<file path="src/rtl/spi_pkg.sv">
// Shared widths, byte type and pin idle levels for the SPI receive slice.
// Used by spi_byte_rx and spi_rx_fifo.
package spi_pkg;
  localparam int SPI_BYTE_W    = 8;
  localparam int SPI_BIT_CNT_W = 3;

  typedef logic [SPI_BYTE_W-1:0] spi_byte_t;

  localparam logic SCLK_IDLE = 1'b0;
  localparam logic CS_IDLE   = 1'b1;
  localparam logic MOSI_IDLE = 1'b0;
endpackage

</file>
<file path="src/rtl/spi_rx_fifo.sv">
// Synchronous byte FIFO with a registered head-of-queue output.
// Push while full is accepted only when a pop happens in the same cycle.
module spi_rx_fifo
  import spi_pkg::*;
#(
  parameter int DEPTH = 4
) (
  input  logic                       clk,
  input  logic                       rst,
  input  logic                       push,
  input  spi_byte_t                  wdata,
  input  logic                       pop,
  output spi_byte_t                  rdata,
  output logic                       empty,
  output logic                       full,
  output logic [$clog2(DEPTH):0]     count
);

  localparam int AW = $clog2(DEPTH);

  spi_byte_t         mem [DEPTH];
  logic [AW-1:0]     wr_ptr;
  logic [AW-1:0]     rd_ptr;
  logic [AW-1:0]     rd_nxt;
  logic              do_push;
  logic              do_pop;

  assign empty   = (count == '0);
  assign full    = (count == (AW+1)'(DEPTH));
  assign do_pop  = pop & ~empty;
  assign do_push = push & (~full | do_pop);
  assign rd_nxt  = rd_ptr + AW'(1);

  always_ff @(posedge clk) begin
    if (do_push) mem[wr_ptr] <= wdata;
  end

  always_ff @(posedge clk or posedge rst) begin
    if (rst) begin
      wr_ptr <= '0;
      rd_ptr <= '0;
      count  <= '0;
      rdata  <= '0;
    end else begin
      if (do_push) wr_ptr <= wr_ptr + AW'(1);
      if (do_pop)  rd_ptr <= rd_nxt;
      unique case ({do_push, do_pop})
        2'b10:   count <= count + (AW+1)'(1);
        2'b01:   count <= count - (AW+1)'(1);
        default: count <= count;
      endcase
      // Head register follows the entry that becomes head next cycle
      if (do_pop) begin
        if (count == (AW+1)'(1)) begin
          if (do_push) rdata <= wdata;
        end else begin
          rdata <= mem[rd_nxt];
        end
      end else if (do_push && empty) begin
        rdata <= wdata;
      end
    end
  end

endmodule

</file>
<file path="src/rtl/spi_byte_rx.sv">
// SPI mode-0 slave byte receiver: pin sync, edge detect, deserialise, FIFO.
// Optional miso echo of the last received byte under SPI_MISO_ECHO_EN.
module spi_byte_rx
  import spi_pkg::*;
#(
  parameter int SYNC_STAGES = 2,
  parameter int FIFO_DEPTH  = 4
) (
  input  logic                  clk,
  input  logic                  rst,
  input  logic                  sclk,
  input  logic                  cs,
  input  logic                  mosi,
  output logic                  miso,
  output logic [SPI_BYTE_W-1:0] rx_data,
  output logic                  rx_valid,
  input  logic                  rx_ready,
  output logic                  frame_start,
  output logic                  frame_err,
  output logic                  overflow
);

  logic [SYNC_STAGES-1:0]   sclk_sync;
  logic [SYNC_STAGES-1:0]   cs_sync;
  logic [SYNC_STAGES-1:0]   mosi_sync;
  logic [SYNC_STAGES-1:0]   fill;
  logic                     sclk_s;
  logic                     cs_s;
  logic                     mosi_s;
  logic                     sclk_d;
  logic                     cs_d;
  logic                     sclk_rise;
  logic                     cs_fall;
  logic                     cs_rise;
  logic                     armed;
  logic [SPI_BYTE_W-2:0]    shreg;
  logic [SPI_BIT_CNT_W-1:0] bit_cnt;
  spi_byte_t                byte_done;
  logic                     shift_en;
  logic                     push;
  logic                     pop;
  logic                     fifo_empty;
  logic                     fifo_full;
  logic [$clog2(FIFO_DEPTH):0] fifo_count;

  // fill marks when the cs chain holds a real pin sample rather than reset idle
  always_ff @(posedge clk or posedge rst) begin
    if (rst) begin
      sclk_sync <= {SYNC_STAGES{SCLK_IDLE}};
      cs_sync   <= {SYNC_STAGES{CS_IDLE}};
      mosi_sync <= {SYNC_STAGES{MOSI_IDLE}};
      fill      <= '0;
      sclk_d    <= SCLK_IDLE;
      cs_d      <= CS_IDLE;
    end else begin
      sclk_sync <= {sclk_sync[SYNC_STAGES-2:0], sclk};
      cs_sync   <= {cs_sync[SYNC_STAGES-2:0], cs};
      mosi_sync <= {mosi_sync[SYNC_STAGES-2:0], mosi};
      fill      <= {fill[SYNC_STAGES-2:0], 1'b1};
      sclk_d    <= sclk_s;
      cs_d      <= cs_s;
    end
  end

  assign sclk_s    = sclk_sync[SYNC_STAGES-1];
  assign cs_s      = cs_sync[SYNC_STAGES-1];
  assign mosi_s    = mosi_sync[SYNC_STAGES-1];
  assign sclk_rise = sclk_s & ~sclk_d;
  assign cs_fall   = ~cs_s & cs_d;
  assign cs_rise   = cs_s & ~cs_d;

  assign byte_done   = {shreg, mosi_s};
  assign shift_en    = armed & ~cs_s & sclk_rise & ~cs_fall;
  assign push        = shift_en & (bit_cnt == SPI_BIT_CNT_W'(7));
  assign frame_start = armed & cs_fall;
  assign frame_err   = armed & cs_rise & (bit_cnt != '0);

  always_ff @(posedge clk or posedge rst) begin
    if (rst) begin
      armed   <= 1'b0;
      shreg   <= '0;
      bit_cnt <= '0;
    end else begin
      if (fill[SYNC_STAGES-1] && cs_s) armed <= 1'b1;
      if (armed && (cs_rise || cs_fall)) begin
        bit_cnt <= '0;
      end else if (shift_en) begin
        shreg   <= byte_done[SPI_BYTE_W-2:0];
        bit_cnt <= bit_cnt + SPI_BIT_CNT_W'(1);
      end
    end
  end

  assign pop      = rx_ready & ~fifo_empty;
  assign rx_valid = (fifo_count != '0);

  spi_rx_fifo #(
    .DEPTH (FIFO_DEPTH)
  ) u_fifo (
    .clk   (clk),
    .rst   (rst),
    .push  (push),
    .wdata (byte_done),
    .pop   (pop),
    .rdata (rx_data),
    .empty (fifo_empty),
    .full  (fifo_full),
    .count (fifo_count)
  );

  always_ff @(posedge clk or posedge rst) begin
    if (rst) overflow <= 1'b0;
    else if (push && fifo_full && !pop) overflow <= 1'b1;
  end

`ifdef SPI_MISO_ECHO_EN
  spi_byte_t last_byte;
  spi_byte_t tx_sh;
  logic      sclk_fall;

  assign sclk_fall = ~sclk_s & sclk_d;

  always_ff @(posedge clk or posedge rst) begin
    if (rst) begin
      last_byte <= '0;
      tx_sh     <= '0;
    end else if (armed) begin
      if (push) begin
        last_byte <= byte_done;
        tx_sh     <= byte_done;
      end else if (cs_fall) begin
        tx_sh <= last_byte;
      end else if (sclk_fall && !cs_s) begin
        tx_sh <= {tx_sh[SPI_BYTE_W-2:0], 1'b0};
      end
    end
  end

  assign miso = ~cs_s & tx_sh[SPI_BYTE_W-1];
`else
  assign miso = 1'b0;
`endif

endmodule

</file>
<file path="config.mk">
export PLATFORM = asap7
export DESIGN_NAME = spi_byte_rx
export DESIGN_NICKNAME = d
export VERILOG_FILES = /design/src/rtl/spi_pkg.sv /design/src/rtl/spi_rx_fifo.sv /design/src/rtl/spi_byte_rx.sv
export SDC_FILE = /design/constraint.sdc
export NUM_CORES = 1
export LEC_CHECK = 0
export ABC_CLOCK_PERIOD_IN_PS = 380
export BUFFER_PORTS_ARGS = -buffer_cell BUFx2_ASAP7_75t_R
export CAP_MARGIN = 10
export CELL_PAD_IN_SITES_DETAIL_PLACEMENT = 1
export CELL_PAD_IN_SITES_GLOBAL_PLACEMENT = 2
export CORE_ASPECT_RATIO = 0.6
export CORE_MARGIN = 1
export CORE_UTILIZATION = 42
export CORNER = TC
export DETAILED_ROUTE_END_ITERATION = 6
export PLACE_DENSITY = 0.89
export SYNTH_ARGS = -nofsm -noshare
export SYNTH_HDL_FRONTEND = slang
export SYNTH_SLANG_ARGS = --single-unit
</file>
<file path="constraint.sdc">
# times in ps, capacitances in fF
create_clock -name clk -period 380 [get_ports clk]
set_input_delay 76 -clock clk [delete_from_list [all_inputs] [get_ports clk]]
set_output_delay 76 -clock clk [all_outputs]
set_load 1 [all_outputs]
</file>
## Word level (Yosys, flattened, before mapping)

Memory sizes are Yosys's and may differ from the RTL's.
Index checks and enable logic that the tools add are counted.

| cells by class | value |
|---|---|
| add/subtract/negate cells | 5 |
| equal/unequal tests | 6 |
| mux-type cells | 9 |
| bitwise operators | 21 |
| reduce and logical (&&, ||, !) cells | 15 |

Operators with widths:

| kind | count |
|---|---|
| 8-bit 2-to-1 mux | 4 |
| 1-bit bitwise AND | 13 |
| 1-bit inverter | 7 |
| 3-bit by 1-bit adder with 3-bit output, second input constant | 2 |
| 3-bit == test, second input constant | 2 |
| 3-bit 2-to-1 mux | 2 |
| 3-bit case mux with 2 select lines | 1 |
| 2-bit nonzero test | 3 |
| 3-bit nonzero test | 2 |
| 1-bit logical AND | 5 |
| 2-bit by 1-bit adder with 2-bit output, second input constant | 2 |
| 2-bit AND reduction | 2 |
| 3-bit by 1-bit == test with 1-bit output, second input constant | 1 |
| 3-bit zero test | 1 |
| 3-bit by 2-bit inequality test with 1-bit output, second input constant | 1 |
| 3-bit by 1-bit subtractor with 3-bit output, second input constant | 1 |
| 2-bit by 1-bit == test with 1-bit output, second input constant | 1 |
| 2-bit == test, second input constant | 1 |
| 1-bit 2-to-1 mux | 2 |
| 1-bit zero test | 1 |
| 1-bit logical OR | 1 |
| 1-bit bitwise OR | 1 |

| storage, ports and cells | value |
|---|---|
| flip-flop bits (word level) | 37 |
| RAM bits | 32 |
| input bits | 6 |
| output and inout port bits | 13 |
| logic and storage cells | 71 |
| memories | 1 |

Memories:

| name | depth | bits a word | rd ports | clocked after Yosys merged registers in | write ports | RTL line | source |
|---|---|---|---|---|---|---|---|
| u_fifo.mem | 4 | 8 | 1 | 0 | 1 | spi_rx_fifo.sv:21 | `spi_byte_t mem [DEPTH];` |

## Depth between registers and ports, before layout

Gate-level depths: netlist (run 1).

| depth | value |
|---|---|
| depth in word-level cells | 9 |
| mapped depth | 8 |
| gate-level depth less buffers | 5 |

## Hierarchy

From an unflattened synthesis (run 1), not the netlist that was laid out.

| second synthesis, totals | value |
|---|---|
| cells, all modules | 360 |
| area, all modules | 48.712 um^2 |

By module, submodules not included:

| module | instances | cells each | area each (um^2) | seq. area each (um^2) |
|---|---|---|---|---|
| spi_rx_fifo | 1 | 272 | 35.007 | 15.017 |
| spi_byte_rx | 1 | 88 | 13.705 | 8.340 |

## Worst setup path before layout (run 1)

No wires, ideal clock.

| timing | value |
|---|---|
| kind | flip-flop to flip-flop |
| from | register cs_sync[1] |
| to | register u_fifo.count[2] |
| library setup time | 19.8 ps |
| arrival | 261.4 ps |
| required time | 360.2 ps |
| slack | 98.8 ps |
| stages on the path, launching flop included | 9 |
| buffers on the path | 3 |
| period minus slack after synthesis | 281.2 ps |
| cell sequence | DFFASRHQNx1 -> BUFx6f -> NAND2x2 -> OR4x1 -> BUFx3 -> BUFx3 -> OR4x1 -> NAND2x1 -> AND3x2 |

| on the way | value |
|---|---|
| longest elaborated chain between the ends | 8 |
| elaborated cells on any way between the ends | 12 |
| classes of those cells | eq/ne (2); mux (1); bitwise (8); reduce/logical (1) |

Ends and longest elaborated chain:

| item | RTL line | source |
|---|---|---|
| start: declaration | spi_byte_rx.sv:24 | `logic [SYNC_STAGES-1:0] cs_sync;` |
| start signal: assignment | spi_byte_rx.sv:50 | `cs_sync <= {SYNC_STAGES{CS_IDLE}};` |
| start signal: assignment | spi_byte_rx.sv:57 | `cs_sync <= {cs_sync[SYNC_STAGES-2:0], cs};` |
| 1-bit inverter (*) | spi_byte_rx.sv:69, spi_byte_rx.sv:73 |  |
| 1-bit bitwise AND, on equally long branches | spi_byte_rx.sv:73, spi_byte_rx.sv:69 |  |
| 1-bit bitwise AND / 1-bit inverter (equally long branches) | spi_byte_rx.sv:73 | `assign shift_en = armed & ~cs_s & sclk_rise & ~cs_fall;` |
| 1-bit bitwise AND (*) | spi_byte_rx.sv:73 |  |
| 1-bit bitwise AND (*) | spi_byte_rx.sv:74 | `assign push = shift_en & (bit_cnt == SPI_BIT_CNT_W'(7));` |
| 1-bit bitwise AND (*) | spi_rx_fifo.sv:31 | `assign do_push = push & (~full \| do_pop);` |
| 2-bit by 1-bit == test with 1-bit output / 2-bit == test (equally long branches) | spi_rx_fifo.sv:47 | `unique case ({do_push, do_pop})` |
| 3-bit case mux with 2 select lines / 2-bit nonzero test (equally long branches) | n/a |  |
| end signal: assignment | spi_rx_fifo.sv:48 | `2'b10: count <= count + (AW+1)'(1);` |
| end signal: assignment | spi_rx_fifo.sv:49 | `2'b01: count <= count - (AW+1)'(1);` |
| end signal: assignment | spi_rx_fifo.sv:50 | `default: count <= count;` |
| end: declaration | spi_rx_fifo.sv:16 | `output logic [$clog2(DEPTH):0] count` |

Mark *: on every way between the ends. The rest lies on a longest branch, timed or not.
A chain may end at the register's enable or synchronous reset.

## Final worst setup path (run 1)

| timing | value |
|---|---|
| from | register cs_sync[1] |
| to | memory u_fifo.mem[3][6] in the netlist's numbering |

| on the way | value |
|---|---|
| longest elaborated chain between the ends | 8 |
| elaborated cells on any way between the ends | 10 |
| classes of those cells | mux (2); bitwise (8) |

Ends and longest elaborated chain:

| item | RTL line | source |
|---|---|---|
| 1-bit inverter (*) | spi_byte_rx.sv:69, spi_byte_rx.sv:73 |  |
| 1-bit bitwise AND, on equally long branches | spi_byte_rx.sv:73, spi_byte_rx.sv:69 |  |
| 1-bit bitwise AND / 1-bit inverter (equally long branches) | spi_byte_rx.sv:73 |  |
| 1-bit bitwise AND (*) | spi_byte_rx.sv:73 |  |
| 1-bit bitwise AND (*) | spi_byte_rx.sv:74 |  |
| 1-bit bitwise AND (*) | spi_rx_fifo.sv:31 |  |
| 1-bit 2-to-1 mux (*) | spi_rx_fifo.sv:35 | `if (do_push) mem[wr_ptr] <= wdata;` |
| 1-bit 2-to-1 mux (not written as such) (*) | spi_rx_fifo.sv:35 |  |
| end: declaration | spi_rx_fifo.sv:21 |  |

Marks and branches as above.

==> flow_summary_export.csv, run 1 <==
group,metric,value,unit
cells_and_area,mostFrequentLayoutCell,"AND2x2",
route,drtIter0Drc,77,
clock_tree,hold_buffers,0,
global_route,grt_pass1_vias,2754,
setup_path,critPathRequiredTime,428,ps
setup_path,crit_arrival,378,ps
floorplanning,io_pins,19,
synthesis,avgSynthCellArea,0.144,µm²
sta,setup_viol,0,
floorplanning,die_w,15.8,µm
cells_and_area,fin_nets,385,
route,num_vias,3057,
min_path,min_from,"cs",
placed_design,dp_hpwl,669,µm
placed_design,place.gp.congestion,0.558,
floorplanning,fp.dieH,10.3,µm
clock_tree,clock_path_buffers,2,
placed_design,dpl_worst_slack,54.2,ps
global_route,grt_overflow,0,
cells_and_area,drive_above_1_share,30.5,%
synthesis,netlist_instances,333,
setup_path,crit_type,"reg -> reg",
sta,tightest_slew,152,ps
power,powerDensity,11100,mW/mm²
clock_tree,tritoncts,"built",
setup_path,slowest_delay,91,ps
setup_path,cp_max_fo,12,
cells_and_area,utilization,47.7,%
clock_tree,clk_pin_slew,23,ps
clock_tree,cts.sinks,69,
sta,hold_viol_final,0,
flow_run,cap_violations,0,
setup_path,crit_chain,"NAND2x2, OR4x1, OR5x1, AND2x2, AOI21x1",
cells_and_area,finalInstanceArea,52.9,µm²
setup_path,worstSetupEndpointType,"flop",
sta,rsz0062_at_grt,"no",
cells_and_area,syn_to_final_growth,10.6,%
cells_and_area,insertedDiodeCount,0,
floorplanning,row_count,30,
route,routed_wl,886,µm
clock_tree,cts_made_buffers,9,
sta,fin_ws,50.9,ps
setup_path,crit_family,"simple AND/OR/NAND/NOR gates",
clock_tree,clockRootBuffer,"BUFx4",
route,via_per_inst,6.89,
floorplanning,start_util,43.1,%
floorplanning,core_area,111,µm²
sta,fin_tns_setup,0,ps
sta,max_freq,3.04,GHz
sta,relSlewSlack,52.5,%
clock_tree,cts_resized,0,
cells_and_area,final_cells,444,
setup_path,startpoint_type,"flop",
synthesis,ys_seq_elements,69,
synthesis,yosysSeqAreaShare,48.8,%
setup_path,cp_slowest_cell,"DFFASRHQNx1",
sta,fin_skew,4.25,ps
placed_design,io_buffers,17,
floorplanning,die-area,162,µm²
cells_and_area,final_cell_mix,"AND2x2, AOI21x1, TIEHIx1, DFFASRHQNx1, INVx1",
route,drc,0,
sta,period_minus_slack,329,ps
min_path,min_path_type,"in -> reg",
setup_path,worstSetupStartpoint,"cs_sync[1]",
placed_design,placed_cell_area,51.1,µm²
run_status,outcome,"complete, no violations",
power,power.leakage,41.8,nW
route,drtAntennaViolNets,0,
global_route,grt_pass1_wl,1420,µm
setup_path,worstReg2RegStart,"cs_sync[1]",
clock_tree,cts_setup_buffers,0,
synthesis,ys_types,32,
synthesis,yosysWarningCount,1,
global_route,grt_max_degree,22,
clock_tree,clock_latency,63,ps
placed_design,dp.cells,428,
synthesis,synth.cell_area,47.9,µm²
clock_tree,cts_htree_levels,3,
setup_path,critPathBufInv,0,
sta,fin_crit_sh,86.6,%
global_route,grt_usage,6.90,%
route,dr.pass1.iters,2,
sta,slew_violations,0,
power,vdd_ir_drop_max,2.46,mV
route,avgRoutedWirePerCell,2.00,µm
[logic make-up after synthesis]
family / after synthesis / synth area share, %
xor+xnor: 6 / 2.01
flops: 69 / 48.8
other cells: 2 / 0.183
compound gates: 79 / 18.9
simple gates: 118 / 23.1
buf+inv: 59 / 7.10
[sequential cells by signal, indices dropped and copies added (netlist names)]
signal,count
bit_cnt,3
shreg,7
u_fifo.mem,32
fill,2
u_fifo.rd_ptr,2
u_fifo.count,3
overflow,1
mosi_sync,2
sclk_sync,2
cs_sync,2
armed,1
cs_d,1
sclk_d,1
u_fifo.rdata,8
u_fifo.wr_ptr,2
[metrics by stage]
step | power (mW) | hold slack, ps
finish | 0.587 | 11.4
global route | 0.610 | 5.87
CTS | 0.591 | 8.83
detailed placement | 0.438 | 47.4
global placement | 0.437 | 46.8
floorplan | 0.408 | 46.6
[area by class of cell]
type,count,area (µm²)
clock buffers,12,1.50
multi-input cells,203,21.0
inverters,35,1.53
repair buffers,22,1.74
clock inverters,4,0.335
tie cells,39,1.71
fillers,697,58.2
flip-flops and latches,69,23.4
well taps,60,1.75
[cell usage after synthesis, drive strengths merged]
library cell / count / area [µm²]
AND5: 1 / 0.117
OAI21: 7 / 0.816
AO32: 4 / 0.467
TIEHI: 1 / 0.0437
TIELO: 1 / 0.0437
INV: 35 / 1.53
AO21: 9 / 0.787
AND2: 54 / 4.72
NAND2: 19 / 1.72
DFFASRHQN: 37 / 14.0
OA22: 1 / 0.146
OR2: 3 / 0.262
AND4: 2 / 0.204
OR5: 6 / 0.700
NOR3: 2 / 0.321
NOR2: 4 / 0.467
XNOR2: 5 / 0.802
BUF: 24 / 1.87
OA211: 10 / 1.17
OA21: 1 / 0.102
AND3: 11 / 0.977
AOI21: 43 / 5.02
OR3: 6 / 0.525
OR4: 10 / 1.02
DFFHQN: 32 / 9.33
AO22: 4 / 0.525
XOR2: 1 / 0.160
[power by group]
part / total [mW] / internal [mW] / switching, mW
sequential: 0.276 / 0.234 / 0.0422
combinational: 0.154 / 0.0733 / 0.0803
clock: 0.157 / 0.0781 / 0.0794
[final timing paths]
check	to	slack, ps	cells after the start
max	u_fifo.mem[3][6]	51	5
min	cs_sync[0]	11	1
max reg2reg	u_fifo.mem[3][6]	51	5
min reg2reg	cs_sync[1]	47	1
max in group asynchronous	u_fifo.rdata[6]	244	3
min in group asynchronous	shreg[6]	45	2
[layer usage]
| metal | share of wire, % | vias to the layer above | wire, µm | global-route usage (%) |
|---|---|---|---|---|
| M5 | 1.2 | 0 | 11 | 1.56 |
| M6 | 0 | 0 | 0 | 0 |
| M2 | 50 | 1768 | 440 | 19.3 |
| M7 | 0 | - | 0 | 0 |
| M3 | 42 | 114 | 368 | 10.9 |
| M4 | 7.4 | 15 | 66 | 2.44 |
| M1 | - | 1160 | - | - |
Note: power is estimated with default switching activity, not from simulation.
==> run 2: changes to the inputs <==
CORE_UTILIZATION = 30   (was 42)
PLACE_DENSITY = 0.7   (was 0.89)
==> run 2 against run 1 <==
First-iteration DRC count down 9.1%; wire length rose by 7.1%; via count shrank 2.2%; sequential power about the same; core utilization decreased by 13 points; register-to-register slack better by 6 ps; non-clock buffer count grew 3; critical path depth unchanged; clock skew is 0.24 ps higher.
==> flow_summary_export.csv, run 2 (synthesis gave the netlist of run 1 again) <==
group,metric,value,unit
min_path,min_path_type,"in -> reg",
route,wl_m3,373,µm
power,fin_total_pwr,0.620,mW
sta,fin_tns_setup,0,ps
global_route,grt_pass1_vias,2869,
global_route,grt_max_degree,21,
route,drc,0,
floorplanning,start_util,31.2,%
sta,tightest_slew,157,ps
run_status,outcome,"complete, no violations",
clock_tree,clockRootBuffer,"BUFx4",
sta,fin_crit_sh,85.0,%
power,power.leakage,42.5,nW
cells_and_area,fin_nets,388,
global_route,gr-usage-m4,2.13,%
setup_path,critPathRequiredTime,430,ps
cells_and_area,utilization,35.1,%
setup_path,cp_slowest_cell,"DFFASRHQNx1",
cells_and_area,final_cell_mix,"AND2x2, AOI21x1, TIEHIx1, DFFASRHQNx1, INVx1",
sta,slew_violations,0,
route,num_vias,2991,
route,drtIter0Drc,70,
floorplanning,io_pins,19,
setup_path,slowest_delay,89,ps
clock_tree,cts_made_buffers,9,
route,dr.pass1.iters,3,
setup_path,cp_max_fo,12,
setup_path,crit_type,"reg -> reg",
setup_path,critPathBufInv,0,
cells_and_area,insertedDiodeCount,0,
clock_tree,hold_buffers,0,
sta,max_freq,3.10,GHz
route,drt-m2-wl,504,µm
placed_design,dp_hpwl,711,µm
cells_and_area,reg.largest.list,"u_fifo.mem (32), u_fifo.rdata (8), shreg (7)",
power,powerDensity,11500,mW/mm²
floorplanning,fp.dieH,11.8,µm
global_route,grt_overflow,0,
sta,setup_viol,0,
clock_tree,cts_resized,0,
sta,rsz0062_at_grt,"no",
cells_and_area,largest_reg_flops,32,
route,drtAntennaViolNets,0,
setup_path,crit_arrival,373,ps
clock_tree,clock_latency,65,ps
floorplanning,die-area,216,µm²
clock_tree,cts_htree_levels,3,
placed_design,placed_cell_area,51.6,µm²
route,routed_wl,949,µm
power,vdd_ir_drop_max,3.03,mV
placed_design,place.gp.congestion,0.562,
setup_path,crit_family,"simple AND/OR/NAND/NOR gates",
clock_tree,tritoncts,"built",
flow_run,cap_violations,0,
cells_and_area,drive_above_1_share,31.0,%
setup_path,startpoint_type,"flop",
global_route,use_m3,8.74,%
setup_path,crit_chain,"NAND2x2, OR4x1, OR5x1, AND2x2, AOI21x1",
cells_and_area,mostFrequentLayoutCell,"AND2x2",
clock_tree,cts_setup_buffers,0,
setup_path,worstSetupEndpointType,"flop",
sta,fin_skew,4.49,ps
route,via_per_inst,6.54,
min_path,min_from,"mosi",
global_route,grt_pass1_wl,1510,µm
cells_and_area,regMostFlops,"u_fifo.mem",
clock_tree,clk_pin_slew,26,ps
floorplanning,core_area,154,µm²
sta,timing.hold.ws,8.02,ps
sta,relSlewSlack,50.9,%
setup_path,worstSetupStartpoint,"cs_sync[1]",
route,avgRoutedWirePerCell,2.08,µm
setup_path,worstReg2RegStart,"cs_sync[1]",
sta,hold_viol_final,0,
sta,period_minus_slack,323,ps
global_route,use_m2,15.4,%
clock_tree,cts.sinks,69,
clock_tree,clock_path_buffers,2,
global_route,grt_usage,5.59,%
global_route,busiest_layer,"M2",
placed_design,io_buffers,17,
cells_and_area,syn_to_final_growth,12.7,%
floorplanning,row_count,35,
cells_and_area,finalInstanceArea,54.0,µm²
cells_and_area,fillers,858,
floorplanning,die_w,18.3,µm
route,dr_wl_m4,58,µm
[run 2: cell types whose count changed in the layout (fill, tap and decap cells not counted)]
cell	change
INVx3	-2
INVx4	+1
BUFx6f	-1
BUFx8	-1
BUFx24	+1
BUFx3	+4
CKINVDCx5p33	+1
[run 2: path summary, 6_finish.rpt]
kind                                          to  slack, ps  cells after the start
max in group asynchronous        u_fifo.rdata[3]        229                      3
worst max register to register  u_fifo.mem[0][2]         57                      5
worst max-delay path            u_fifo.mem[0][2]         57                      5
min in group asynchronous           mosi_sync[1]         44                      2
worst min register to register           fill[1]         44                      1
worst min-delay path                mosi_sync[0]          8                      1
[run 2: stage by stage]
step                instances  setup WS [ps]
floorplan                 370           98.8
global placement          441           64.9
detailed placement        441           61.4
CTS                       457           57.4
global route              457           46.7
finish                    457           57.0
[run 2: power by group]
group / internal (mW) / switching, mW / leakage, nW
registers: 0.234 / 0.0396 / 13.3
clock network: 0.0966 / 0.0883 / 2.88
logic: 0.0763 / 0.0854 / 26.4
total: 0.407 / 0.213 / 42.5
[run 2: per-layer routing]
metal | vias to the layer above | part of all wire, %
M7 | - | 0
M6 | 0 | 0
M5 | 0 | 1.5
M4 | 17 | 6.1
M3 | 91 | 39
M2 | 1717 | 53
M1 | 1166 | -
[run 2: cell type report]
cell class / count / area [µm²] / share of cell area, %
Clock buffer: 12 / 1.76 / 3.27
Tap cell: 70 / 2.04 / 3.78
Timing Repair Buffer: 25 / 1.94 / 3.59
Tie cell: 39 / 1.71 / 3.16
Inverter: 35 / 1.53 / 2.84
Sequential cell: 69 / 23.4 / 43.3
Clock inverter: 4 / 0.598 / 1.11
Multi-Input combinational cell: 203 / 21.0 / 39.0
==> run 3: changes to the inputs <==
ABC_AREA = 1   (was default)
ABC_CLOCK_PERIOD_IN_PS = 320   (was 380)
clock period = 320 ps   (was 380 ps; I/O delays follow)
==> run 3 against run 2 <==
Non-clock buffer count grew 9; core utilization shrank 0.59 points; clock-buffer cell count shrank 1; sequential power grew 6%; worst setup slack lost 39 ps; die area grew 5.4%; cell area grew 7.1%; critical path depth is the same; via count grew 9.1%; critical endpoint is now frame_err; largest cell class is now multi-input combinational cells.
==> flow_summary_export.csv, run 3 <==
group,metric,value,unit
cells_and_area,multi_input_area,24.0,µm²
power,fin_total_pwr,0.837,mW
clock_tree,cts_htree_levels,3,
setup_path,crit_type,"reg -> out",
run_status,outcome,"complete, no violations",
route,routed_wl,1040,µm
cells_and_area,drive_above_1_share,20.5,%
cells_and_area,seqCellArea,23.4,µm²
floorplanning,io_pins,19,
global_route,grt_max_degree,35,
flow_run,cap_violations,0,
setup_path,cp-endpoint,"frame_err",
global_route,grt_pass1_vias,3091,
sta,timing.hold.ws,15.3,ps
sta,relSlewSlack,55.1,%
synthesis,yosysSeqAreaShare,45.9,%
cells_and_area,mostFrequentLayoutCell,"NAND2x1",
synthesis,netlist_instances,366,
global_route,use_m3,9.60,%
route,drc,0,
route,drtAntennaViolNets,0,
route,num_vias,3264,
min_path,min_path_type,"in -> reg",
sta,fin_skew,5.27,ps
clock_tree,cts.sinks,69,
clock_tree,clockRootBuffer,"BUFx4",
sta,setup_viol,0,
clock_tree,cts_resized,0,
sta,hold_viol_final,0,
sta,fin_tns_setup,0,ps
setup_path,cp_max_fo,5,
global_route,grt_pass1_wl,1670,µm
setup_path,reg2reg_to,"u_fifo.rdata[5]",
global_route,grt_usage,5.87,%
sta,fin_ws,17.6,ps
cells_and_area,syn_to_final_growth,13.5,%
placed_design,io_buffers,17,
cells_and_area,final_cells,514,
power,p_switching,0.328,mW
synthesis,synth.cell_area,50.9,µm²
power,powerDensity,14500,mW/mm²
cells_and_area,largest_reg_flops,32,
clock_tree,clock_latency,65,ps
power,power_frac_seq,34.7,%
power,internal_power,0.509,mW
route,avgRoutedWirePerCell,2.03,µm
sta,tightest_slew,144,ps
sta,slew_violations,0,
power,comb_power_share,42.1,%
synthesis,avgSynthCellArea,0.139,µm²
floorplanning,core_area,167,µm²
setup_path,worstSetupEndpointType,"output port",
setup_path,critPathRequiredTime,256,ps
route,dr.pass1.iters,4,
synthesis,synth_top_flop_cell,"DFFASRHQNx1",
clock_tree,cts_setup_buffers,0,
global_route,gr-usage-m4,1.97,%
cells_and_area,fin_nets,441,
synthesis,async_reset_ff_share,53.6,%
cells_and_area,final_cell_mix,"NAND2x1, AO21x1, NOR2x1, OR3x1, TIEHIx1",
clock_tree,cts_made_buffers,9,
route,drtIter0Drc,95,
floorplanning,fp.dieH,12.1,µm
placed_design,dp.cells,495,
synthesis,ys_types,36,
clock_tree,clk_pin_slew,23,ps
global_route,use_m2,16.2,%
cells_and_area,finalInstanceArea,57.8,µm²
power,vdd_ir_drop_max,3.27,mV
placed_design,dpl_worst_slack,30.1,ps
synthesis,synth_area_leader_cell,"DFFASRHQNx1",
cells_and_area,reg.largest.list,"u_fifo.mem (32), u_fifo.rdata (8), shreg (7)",
synthesis,synth.area.top_cells,"DFFASRHQNx1, DFFHQNx1, NAND2x1",
placed_design,place.gp.congestion,0.539,
floorplanning,die-area,227,µm²
placed_design,placed_cell_area,55.7,µm²
setup_path,rrSetupSlack,32,ps
setup_path,worstSetupStartpoint,"armed",
sta,period_minus_slack,302,ps
power,power.leakage,43.9,nW
clock_tree,clock_path_buffers,2,
sta,fin_crit_sh,94.5,%
floorplanning,row_count,37,
setup_path,reg2reg_depth,8,
floorplanning,die_w,18.8,µm
clock_tree,tritoncts,"built",
power,clockPowerShare,23.2,%
synthesis,synth_most_common_cell,"NAND2x1",
synthesis,ys_seq_elements,69,
sta,max_freq,3.31,GHz
setup_path,startpoint_type,"flop",
global_route,busiest_layer,"M2",
global_route,grt_overflow,0,
synthesis,yosysTopAreaCellShare,27.6,%
cells_and_area,insertedDiodeCount,0,
cells_and_area,fillers,943,
placed_design,dp_hpwl,766,µm
sta,rsz0062_at_grt,"no",
clock_tree,hold_buffers,3,
cells_and_area,utilization,34.5,%
power,swShare,39.2,%
setup_path,worstReg2RegStart,"bit_cnt[0]",
cells_and_area,regMostFlops,"u_fifo.mem",
route,via_per_inst,6.35,
setup_path,crit_arrival,238,ps
floorplanning,start_util,30.4,%
synthesis,synth_common_cells,"NAND2x1, AO21x1, NOR2x1",
synthesis,yosysWarningCount,1,
run 3: cells by family after synthesis:
group	count (synthesis)	synth area share, %
AND/OR/NAND/NOR	156	29.2
AO/OA/AOI/OAI	81	16.4
flip-flops	69	45.9
buffers and inverters	53	6.73
XOR/XNOR	5	1.60
other	2	0.172
run 3: critical path, cell delays in order (launching register included):
cell	delay [ps]
DFFASRHQNx1	69
INVx2	16
NAND2x2	25
NOR2x1	23
OA21x2	22
BUFx2	19
run 3: final cells by class:
cell class / count / share of cell area, %
timing repair buffer: 34 / 4.85
multi-input combinational: 242 / 41.6
tie: 39 / 2.95
inverter: 40 / 3.23
sequential: 69 / 40.4
clock buffer: 11 / 2.52
clock inverter: 5 / 0.707
tap: 74 / 3.74
run 3: worst min path at each step:
stage	cells past startpoint	from	end	slack (ps)
finish	2	cs	cs_sync[0]	15
global route	2	cs	cs_sync[0]	11
CTS	2	sclk	sclk_sync[0]	13
detailed placement	1	sclk_sync[0]	sclk_sync[1]	47
global placement	1	fill[0]	fill[1]	47
floorplan	1	cs_sync[0]	cs_sync[1]	47
run 3: layer usage:
metal | vias up | routed length [µm]
M3 | 104 | 434
M7 | - | 0
M1 | 1279 | -
M6 | 0 | 0
M5 | 0 | 14
M4 | 15 | 57
M2 | 1866 | 537
run 3: power by group through the flow:
stage          Sequential (mW)  Clock [mW]  Combinational, mW
3_5_place_dp             0.299           0              0.355
3_3_place_gp             0.299           0              0.352
2_1_floorplan            0.292           0              0.299
4_1_cts                  0.291       0.197              0.357
6_report                 0.291       0.194              0.352
5_1_grt                  0.293       0.204              0.373
